`src/rtl/product_accumulator_serializer.sv`:
```
// Accumulates COUNT products from the multiplier, then streams the sum out
// one byte per handshake, least-significant byte first.
module product_accumulator_serializer #(
  parameter int unsigned DATA_W = 8,
  parameter int unsigned ACC_W  = 16,
  parameter int unsigned COUNT  = 4,
  parameter int unsigned CNT_W  = 8
) (
  input  logic              clk,
  input  logic              rst,
  input  logic              clr,
  input  logic [DATA_W-1:0] prod_in,
  input  logic              in_valid,
  output logic              in_ready,
  output logic [7:0]        out_data,
  output logic              out_valid,
  input  logic              out_ready,
  output logic              out_last,
  output logic              ovf,
  output logic              busy
);

  localparam int unsigned NBYTES = ACC_W / 8;
  localparam int unsigned IDX_W  = (NBYTES > 1) ? $clog2(NBYTES) : 1;
  localparam logic        SINGLE_BYTE = (NBYTES == 1);

  typedef enum logic {
    ST_ACC  = 1'b0,
    ST_EMIT = 1'b1
  } state_e;

  state_e             state_q, state_d;
  logic [ACC_W-1:0]   acc_q, acc_d;
  logic [CNT_W-1:0]   cnt_q, cnt_d;
  logic [IDX_W-1:0]   idx_q, idx_d;
  logic [ACC_W-1:0]   shreg_q, shreg_d;
  logic               ovf_q, ovf_d;
  logic               busy_q, busy_d;
  logic               in_ready_q, in_ready_d;
  logic               out_valid_q, out_valid_d;
  logic               out_last_q, out_last_d;
  logic [7:0]         out_data_q, out_data_d;

  // Sum with carry bit, and the result shifted down to expose the next byte
  logic [ACC_W:0]     sum_c;
  logic [ACC_W-1:0]   shreg_nxt_c;
  logic               last_cnt_c;
  logic               last_idx_c;

  assign sum_c       = {1'b0, acc_q} + (ACC_W+1)'(prod_in);
  assign shreg_nxt_c = shreg_q >> 8;
  assign last_cnt_c  = (cnt_q == CNT_W'(COUNT - 1));
  assign last_idx_c  = (idx_q == IDX_W'(NBYTES - 1));

  always_ff @(posedge clk) begin
    if (rst) begin
      state_q     <= ST_ACC;
      acc_q       <= '0;
      cnt_q       <= '0;
      idx_q       <= '0;
      shreg_q     <= '0;
      ovf_q       <= 1'b0;
      busy_q      <= 1'b0;
      in_ready_q  <= 1'b1;
      out_valid_q <= 1'b0;
      out_last_q  <= 1'b0;
      out_data_q  <= '0;
    end else begin
      state_q     <= state_d;
      acc_q       <= acc_d;
      cnt_q       <= cnt_d;
      idx_q       <= idx_d;
      shreg_q     <= shreg_d;
      ovf_q       <= ovf_d;
      busy_q      <= busy_d;
      in_ready_q  <= in_ready_d;
      out_valid_q <= out_valid_d;
      out_last_q  <= out_last_d;
      out_data_q  <= out_data_d;
    end
  end

  always_comb begin
    state_d     = state_q;
    acc_d       = acc_q;
    cnt_d       = cnt_q;
    idx_d       = idx_q;
    shreg_d     = shreg_q;
    ovf_d       = ovf_q;
    busy_d      = busy_q;
    in_ready_d  = in_ready_q;
    out_valid_d = out_valid_q;
    out_last_d  = out_last_q;
    out_data_d  = out_data_q;

    if (clr) begin
      // Abort: same end state as reset, any pending product is dropped
      state_d     = ST_ACC;
      acc_d       = '0;
      cnt_d       = '0;
      idx_d       = '0;
      shreg_d     = '0;
      ovf_d       = 1'b0;
      busy_d      = 1'b0;
      in_ready_d  = 1'b1;
      out_valid_d = 1'b0;
      out_last_d  = 1'b0;
      out_data_d  = '0;
    end else begin
      case (state_q)
        ST_ACC: begin
          if (in_valid) begin
            acc_d  = sum_c[ACC_W-1:0];
            ovf_d  = ovf_q | sum_c[ACC_W];
            cnt_d  = cnt_q + 1'b1;
            busy_d = 1'b1;
            if (last_cnt_c) begin
              state_d     = ST_EMIT;
              shreg_d     = sum_c[ACC_W-1:0];
              idx_d       = '0;
              in_ready_d  = 1'b0;
              out_valid_d = 1'b1;
              out_last_d  = SINGLE_BYTE;
              out_data_d  = sum_c[7:0];
            end
          end
        end
        ST_EMIT: begin
          if (out_ready) begin
            if (last_idx_c) begin
              state_d     = ST_ACC;
              acc_d       = '0;
              cnt_d       = '0;
              idx_d       = '0;
              ovf_d       = 1'b0;
              busy_d      = 1'b0;
              in_ready_d  = 1'b1;
              out_valid_d = 1'b0;
              out_last_d  = 1'b0;
              out_data_d  = '0;
            end else begin
              idx_d      = idx_q + 1'b1;
              shreg_d    = shreg_nxt_c;
              out_data_d = shreg_nxt_c[7:0];
              out_last_d = (idx_q + 1'b1 == IDX_W'(NBYTES - 1));
            end
          end
        end
        default: state_d = ST_ACC;
      endcase
    end
  end

  assign in_ready  = in_ready_q;
  assign out_valid = out_valid_q;
  assign out_last  = out_last_q;
  assign out_data  = out_data_q;
  assign ovf       = ovf_q;
  assign busy      = busy_q;

endmodule

```
`config.mk`:
```
export PLATFORM = ihp-sg13g2
export DESIGN_NAME = product_accumulator_serializer
export DESIGN_NICKNAME = d
export VERILOG_FILES = /design/src/rtl/product_accumulator_serializer.sv
export SDC_FILE = /design/constraint.sdc
export NUM_CORES = 1
export LEC_CHECK = 0
export BUFFER_PORTS_ARGS = -buffer_cell sg13g2_buf_2
export CORE_MARGIN = 20
export CORE_UTILIZATION = 35
export CTS_CLUSTER_SIZE = 6
export DETAILED_ROUTE_END_ITERATION = 12
export PLACE_DENSITY = 0.65
export SYNTH_ARGS = -nofsm -noshare
export SYNTH_HDL_FRONTEND = slang
export SYNTH_SLANG_ARGS = --single-unit
```
`constraint.sdc`:
```
create_clock -name clk -period 1.6 [get_ports clk]
set_clock_uncertainty 0.05 [all_clocks]
set_input_delay 0.32 -clock clk [delete_from_list [all_inputs] [get_ports clk]]
set_output_delay 0.32 -clock clk [all_outputs]
set_load 0.05 [all_outputs]
```
==> flow_summary.toml, run 1 <==
[floorplan]
die_h_um = 161
rows = 31
die_w_um = 161
num_io_pins = 26
start_util_pct = 36.3
core_region_area_sq_um = 14100
die_area_sq_um = 25900
tapCellCount = 0

[run_status]
outcome = "complete, no violations"

[power_and_ir_drop]
power.leakage_nw = 515
irDropWorstVdd_mv = 7.41
power.total_mw = 2.23
p_per_area_nw_per_um2 = 366

[cells_and_area]
layout_common_cells = "tiehi (46), buf_1 (46), dfrbpq_1 (44), nand2_1 (37), nor2_1 (36)"
multi_input_area_sq_um = 2580
drive_gt1_share_pct = 10.8
final-seq-area_sq_um = 2260
antennaDiodeCount = 0
nets = 477
area_growth_pct = 19.0
fill_cells = 916

[clock_network]
cts_tree = "done"
numCtsBuffers = 9
clk_latency_ns = 0.23
cts.sinks = 46
cts_root_buf = "buf_4"
htree_levels = 3
hold_buffers = 0
clock_path_buffers = 2
clkSlewWorstSetupHoldPaths_ns = 0.05

[route]
ant_nets = 0
totalWireLength_mm = 9.85
viasPerCell = 5.71
drtPass1Iterations = 4
vias = 2648
wl_per_cell_um = 21.2
drc = 0
first_iter_violations = 105

[sta]
drv_fanout = 0
worst-slew-pin-transition_ns = 0.300
slew_viol_final = 0
rsz0062_at_grt = "yes"
finalHoldViolations = 0
setup_viol = 0
fmax_mhz = 661
fin_tns_setup_ns = 0
min_period_ns = 1.51
finalCritPeriodShare_pct = 94.5
relSlewSlack_pct = 88.1

[grt]
grt_pass1_vias = 2679
gr-usage-metal3_pct = 8.67
grt_antenna_before_repair = 0
grt_overflow = 0
grt_pass1_wl_mm = 15.7
grt_use_metal2_pct = 12.7
grtUsageTotal_pct = 5.30
gr-usage-metal4_pct = 0.333
grt_busiest_layer = "Metal2"
grt_max_degree = 9

[setup_path]
arrival_ns = 1.57
critPathLaunch = "acc_q[1]"
rr_worst_depth = 9
worstReg2RegStart = "acc_q[1]"
worstPathRequired_ns = 1.66
crit_type = "reg2reg"
r2r-end = "acc_q[12]"
r2r_slack_ns = 0.09
cp_max_fo = 3
end_kind = "flop"
start_kind = "flop"

[yosys]
yosysSeqAreaShare_pct = 44.0
avgSynthCellArea_sq_um = 14.9
synth-seq-cells = 46
synthCells = 344
ys_types = 27
yosysWarningCount = 1
syn_area_sq_um = 5120

[place]
gp_congestion = 0.483
place_hpwl_mm = 7.84
io_buffers = 25

[run]
max-cap-violations = 0

[min_path]
hold_start = "shreg_q[10]"
hold_path.class = "reg2reg"
min_to = "shreg_q[10]"
min_path_cells = 2
critical path, cell delays in order, from the launching register on:
cell and delay, ns:
dfrbpq_2 0.20, a22oi_1 0.08, o21ai_1 0.12, a221oi_1 0.14, o21ai_1 0.20, buf_1 0.11
buf_1 0.07, nand4_1 0.18, mux2_1 0.17, a21oi_1 0.07
state kept, by name, indices dropped and copies added, names as in the netlist:
register   flops
acc_q         16
ovf            1
shreg_q        8
out_data       8
out_last       1
state_q        1
in_ready       1
busy           1
out_valid      1
cnt_q          8
metrics by stage:
stage	cells	setup WS, ns	hold slack, ns	cell area [sq um]	utilization [%]
floorplan	389	-0.0556	0.210	5450	-
global placement	451	-0.0649	0.225	5930	42.0
detailed placement	451	-0.117	0.228	5930	42.0
CTS	462	0.0159	0.241	6070	43.0
global route	464	-0.0661	0.246	6090	43.2
finish	464	0.0873	0.237	6090	43.2
final cells by class:
| cell class | count | area share [%] |
|---|---|---|
| clock buffers | 9 | 2.14 |
| clock inverters | 2 | 0.179 |
| inverters | 15 | 1.34 |
| multi-input cells | 263 | 42.4 |
| flip-flops and latches | 46 | 37.0 |
| tie cells | 46 | 5.48 |
| repair buffers | 83 | 11.4 |
logic make-up after synthesis:
| logic type | share of synthesized area (%) |
|---|---|
| xor+xnor | 5.96 |
| buf+inv | 5.50 |
| compound gates | 19.8 |
| mux | 2.13 |
| other cells | 0.142 |
| simple gates | 22.4 |
| flops | 44.0 |
per-layer routing:
metal | routed length, um | vias up
Metal5 | 0 | -
Metal4 | 419 | 0
Metal3 | 4500 | 57
Metal2 | 4940 | 1155
Metal1 | - | 1436
where the power goes:
| group | switching [mW] | internal (mW) |
|---|---|---|
| combinational | 0.116 | 0.0780 |
| sequential | 0.00702 | 1.56 |
| clock | 0.259 | 0.211 |
worst max path at each step:
| stage | slack [ns] | end | cells past startpoint |
|---|---|---|---|
| 4_1_cts | 0.02 | acc_q[14] | 9 |
| 6_report | 0.09 | acc_q[12] | 9 |
| 3_5_place_dp | -0.12 | acc_q[14] | 10 |
| 3_3_place_gp | -0.06 | acc_q[11] | 11 |
| 2_1_floorplan | -0.06 | acc_q[15] | 8 |
| 5_1_grt | -0.07 | shreg_q[14] | 9 |
synth_stat cells, drive strengths merged:
cell / number / share of area (%)
a22oi: 15 / 3.2
tiehi: 1 / 0.14
nand2b: 8 / 1.4
inv: 15 / 1.6
or2: 5 / 0.89
nor3: 9 / 1.6
nor2b: 5 / 0.89
a21o: 10 / 2.5
xnor2: 8 / 2.3
mux2: 6 / 2.1
and3: 3 / 0.74
or4: 1 / 0.28
nand4: 6 / 1.3
a21oi: 33 / 5.8
xor2: 13 / 3.7
dfrbpq: 46 / 44
nor2: 37 / 5.2
nand3: 10 / 1.8
a221oi: 8 / 2.3
nand3b: 4 / 0.99
and2: 7 / 1.2
nand2: 37 / 5.2
o21ai: 34 / 6.0
nor4: 4 / 0.85
buf: 19 / 3.9
repair_timing:
action | in CTS | in global routing
gates resized for setup | 0 | 4
endpoints found under the setup margin | 0 | 20
setup buffers | 0 | 2
Power figures use the tool's default switching activity.
==> inputs of run 2 (changes only) <==
- CORE_ASPECT_RATIO: unset -> 1.2
- SETUP_SLACK_MARGIN: unset -> 0.1
==> flow_summary.toml, run 2 (synthesis results as in run 1) <==
[run_status]
outcome = "complete, no violations"

[clock_network]
cts.sinks = 46
clock_path_buffers = 2
htree_levels = 3
numCtsBuffers = 9
hold_buffers = 0
clk_latency_ns = 0.23
clkSlewWorstSetupHoldPaths_ns = 0.05
cts_root_buf = "buf_4"
cts_tree = "done"

[run]
max-cap-violations = 0

[cells_and_area]
nets = 489
layout_common_cells = "buf_1 (60), tiehi (46), dfrbpq_1 (41), nor2_1 (36), nand2_1 (36)"
area_growth_pct = 21.8
antennaDiodeCount = 0
final_cell_area_sq_um = 6230
largest_register_ffs = 16
multi_input_area_sq_um = 2630
post-route-util_pct = 44.1
drive_gt1_share_pct = 12.0
regMostFlops = "acc_q"
fill_cells = 900
layout_commonest_cell = "buf_1"
final-seq-area_sq_um = 2260

[sta]
min_period_ns = 1.50
timing.final.ws_setup_ns = 0.0985
rsz0062_at_grt = "yes"
worst-slew-pin-transition_ns = 0.195
fmax_mhz = 666
slew_viol_final = 0
drv_fanout = 0
finalCritPeriodShare_pct = 93.8
setup_viol = 0
finalHoldViolations = 0
relSlewSlack_pct = 92.2

[grt]
grtUsageTotal_pct = 5.53
grt_overflow = 0
grt_pass1_vias = 2658
grt_pass1_wl_mm = 16.2
grt_antenna_before_repair = 0
grt_max_degree = 9

[place]
placed_area_sq_um = 5940
io_buffers = 25
place_hpwl_mm = 7.96
place_ws_ns = -0.111
gp_congestion = 0.483

[setup_path]
worstPathCellList = "a22oi_1 -> o21ai_1 -> a221oi_1 -> buf_2 -> o21ai_1 -> buf_2 -> buf_1 -> buf_8 -> nand2_2 -> a21o_1 -> a21o_1"
crit_slowest_cell = "dfrbpq_2"
arrival_ns = 1.57
cp_max_fo = 6
start_kind = "flop"
worstPathRequired_ns = 1.67
critical_path.max_stage_delay_ns = 0.20
path_delay_family = "compound AO/OA/AOI/OAI gates"
end_kind = "flop"
cp_num_buf_inv = 4
crit_type = "reg2reg"

[power_and_ir_drop]
clkPwrFrac_pct = 20.8
switchingPower_uw = 380
p_comb_share_pct = 8.9
pwr-share-seq_pct = 70.3
p_per_area_nw_per_um2 = 358
intPower_mw = 1.85
swShare_pct = 17.0
irDropWorstVdd_mv = 6.24
power.leakage_nw = 510

[route]
drc = 0
vias = 2691
drtPass1Iterations = 4
ant_nets = 0
viasPerCell = 5.65
wl_per_cell_um = 20.9
first_iter_violations = 132
totalWireLength_mm = 9.94

[min_path]
hold_path.class = "reg2reg"

[floorplan]
num_io_pins = 26
rows = 34
die_w_um = 150
start_util_pct = 36.2
core_region_area_sq_um = 14100
die_area_sq_um = 25900
die_h_um = 172
tapCellCount = 0
==> run 2: cell count changes in the layout (fill, tap and decap cells not counted), sizes merged <==
cell,change
buf,+12
==> run 2: cell type report <==
class | count | share of cell area (%)
multi-input cells | 263 | 42.1
flip-flops and latches | 46 | 36.3
repair buffers | 95 | 12.6
tie cells | 46 | 5.36
clock buffers | 9 | 2.10
inverters | 15 | 1.31
clock inverters | 2 | 0.175
==> run 2: timing repair <==
action	in CTS	in global routing
setup buffers	1	9
gates resized for setup	3	13
setup endpoints to repair	10	27
pin swaps	1	8
==> run 2: layer usage <==
metal | global-route usage, % | routed length [um] | up-vias
Metal5 | 0 | 9 | -
Metal3 | 8.36 | 4270 | 56
Metal2 | 14.5 | 5460 | 1178
Metal1 | - | - | 1455
Metal4 | 0 | 202 | 2
==> run 2: tightest hold or removal path: stages, from the launching register on <==
cell and delay [ns]:
dfrbpq_1 0.19, nand2_1 0.04, o21ai_1 0.04
==> run 2: power by group through the flow <==
stage | Combinational (mW) | Clock (mW) | Sequential, mW
final | 0.198 | 0.465 | 1.57
after global routing | 0.221 | 0.523 | 1.57
after CTS | 0.189 | 0.481 | 1.57
after detailed placement | 0.187 | 0 | 1.59
after global placement | 0.185 | 0 | 1.59
after floorplan | 0.120 | 0 | 1.59
==> run 2: worst paths after layout <==
kind	start	to	slack, ns	depth (start not counted)
max	acc_q[1]	acc_q[10]	0.1	11
min reg2reg	shreg_q[8]	shreg_q[8]	0.24	2
max reg2reg	acc_q[1]	acc_q[10]	0.1	11
min	shreg_q[8]	shreg_q[8]	0.24	2
==> run 2: per-stage QoR <==
step           total power [mW]  cells  TNS, ns  hold slack [ns]
3_3_place_gp               1.77    455   -0.309            0.225
4_1_cts                    2.24    467        0            0.240
5_1_grt                    2.31    476  -0.0756            0.249
6_report                   2.23    476        0            0.238
2_1_floorplan              1.71    389   -0.143            0.210
3_5_place_dp               1.78    455   -0.832            0.226
==> inputs of run 3 (changes only) <==
- CELL_PAD_IN_SITES_DETAIL_PLACEMENT: unset -> 0
- CELL_PAD_IN_SITES_GLOBAL_PLACEMENT: unset -> 2
- PLACE_DENSITY: 0.65 -> 0.88
==> flow_summary.toml, run 3 (synthesis results as in run 1) <==
[sta]
drv_fanout = 0
finalCritPeriodShare_pct = 92.4
timing.hold.ws_ns = 0.235
relSlewSlack_pct = 88.6
fin_tns_setup_ns = 0
slew_viol_final = 0
rsz0062_at_grt = "yes"
fmax_mhz = 677
min_period_ns = 1.48
worst-slew-pin-transition_ns = 0.285
setup_viol = 0
finalHoldViolations = 0

[cells_and_area]
nets = 490
layout_commonest_cell = "buf_1"
largest_register_ffs = 16
regMostFlops = "acc_q"
final_cell_area_sq_um = 6190
fill_cells = 907
layout_common_cells = "buf_1 (64), tiehi (46), dfrbpq_1 (42), nor2_1 (36), nand2_1 (36)"
area_growth_pct = 21.0
antennaDiodeCount = 0
drive_gt1_share_pct = 10.3

[route]
ant_nets = 0
viasPerCell = 5.57
first_iter_violations = 115
vias = 2657
wl_per_cell_um = 21.6
drtPass1Iterations = 4
totalWireLength_mm = 10.3
drc = 0

[power_and_ir_drop]
swShare_pct = 17.1
intPower_mw = 1.85
clkPwrFrac_pct = 21.0
switchingPower_uw = 382
p_comb_share_pct = 8.8
power.leakage_nw = 512
pwr-share-seq_pct = 70.2
irDropWorstVdd_mv = 6.92
p_per_area_nw_per_um2 = 361

[setup_path]
start_kind = "flop"
critical_path.max_stage_delay_ns = 0.23
crit_slowest_cell = "dfrbpq_2"
path_delay_family = "simple AND/OR/NAND/NOR gates"
cp_num_buf_inv = 2
end_kind = "flop"
worstPathCellList = "xor2_1 -> nor2b_1 -> nand2b_1 -> o21ai_1 -> buf_2 -> nand4_1 -> buf_1 -> mux2_1 -> a21o_1"
worstPathRequired_ns = 1.67
crit_type = "reg2reg"
cp_max_fo = 6
arrival_ns = 1.55

[run_status]
outcome = "complete, no violations"

[grt]
grt_pass1_wl_mm = 16.6
grt_max_degree = 9
grt_overflow = 0
grt_antenna_before_repair = 0
grt_pass1_vias = 2720
grtUsageTotal_pct = 5.71

[place]
place_hpwl_mm = 8.09
gp_congestion = 0.457
placed_area_sq_um = 5980
io_buffers = 25

[floorplan]
tapCellCount = 0
start_util_pct = 36.2
rows = 34
num_io_pins = 26
die_area_sq_um = 25900
die_w_um = 150
die_h_um = 172
core_region_area_sq_um = 14100

[clock_network]
cts.sinks = 46
cts_tree = "done"
clk_latency_ns = 0.23
numCtsBuffers = 9
htree_levels = 3
clock_path_buffers = 2
hold_buffers = 0
cts_root_buf = "buf_4"
clkSlewWorstSetupHoldPaths_ns = 0.05

[min_path]
hold_path.class = "reg2reg"

[run]
max-cap-violations = 0
run 3: cell types whose count changed in the layout (fill, tap and decap cells not counted), sizes merged:
cell	before	now
buf	104	105
run 3: what timing repair did:
item                                    4_1_cts  5_1_grt
resized for setup                             2        5
setup buffers                                 1        5
hold endpoints to repair                      0        0
endpoints found under the setup margin       11       29
pin swaps                                     1       10
run 3: cell type report:
type | instances | area [sq um] | share of cell area, %
Multi-Input combinational cell | 263 | 2600 | 42.0
Sequential cell | 46 | 2260 | 36.5
Timing Repair Buffer | 96 | 775 | 12.5
Tie cell | 46 | 334 | 5.39
Clock buffer | 9 | 131 | 2.11
Inverter | 15 | 81.6 | 1.32
Clock inverter | 2 | 10.9 | 0.176
run 3: metrics by stage:
stage | util, % | instances | power (mW) | worst slack (ns)
3_5_place_dp | 42.3 | 460 | 1.78 | -0.0746
3_3_place_gp | 42.3 | 460 | 1.78 | -0.0635
4_1_cts | 43.4 | 472 | 2.25 | 0.0819
5_1_grt | 43.8 | 477 | 2.32 | -0.0473
2_1_floorplan | - | 389 | 1.71 | -0.0554
6_report | 43.8 | 477 | 2.23 | 0.122
run 3: worst register-to-register path: stages (launching register included):
cell	delay [ns]
dfrbpq_2	0.23
xor2_1	0.15
nor2b_1	0.15
nand2b_1	0.07
o21ai_1	0.09
buf_2	0.13
nand4_1	0.16
buf_1	0.12
mux2_1	0.12
a21o_1	0.10
run 3: routing by layer:
| layer | wire (um) | part of all wire, % | vias up | track usage (%) |
|---|---|---|---|---|
| Metal1 | - | - | 1454 | - |
| Metal2 | 5930 | 57 | 1170 | 15.3 |
| Metal5 | 0 | 0 | - | 0 |
| Metal4 | 200 | 1.9 | 0 | 0 |
| Metal3 | 4190 | 41 | 33 | 8.35 |
run 3: path summary, 6_finish.rpt:
check | startpoint | endpoint | slack (ns) | cells past startpoint
worst max-delay path | acc_q[6] | acc_q[15] | 0.12 | 9
worst min-delay path | shreg_q[10] | shreg_q[10] | 0.24 | 2
worst max register to register | acc_q[6] | acc_q[15] | 0.12 | 9
worst min register to register | shreg_q[10] | shreg_q[10] | 0.24 | 2
run 3: power groups by stage:
stage / clock, mW / sequential [mW] / combinational [mW]
after floorplan: 0 / 1.59 / 0.120
after CTS: 0.493 / 1.57 / 0.192
after global routing: 0.539 / 1.57 / 0.219
after global placement: 0 / 1.59 / 0.190
after detailed placement: 0 / 1.59 / 0.191
final: 0.469 / 1.57 / 0.196
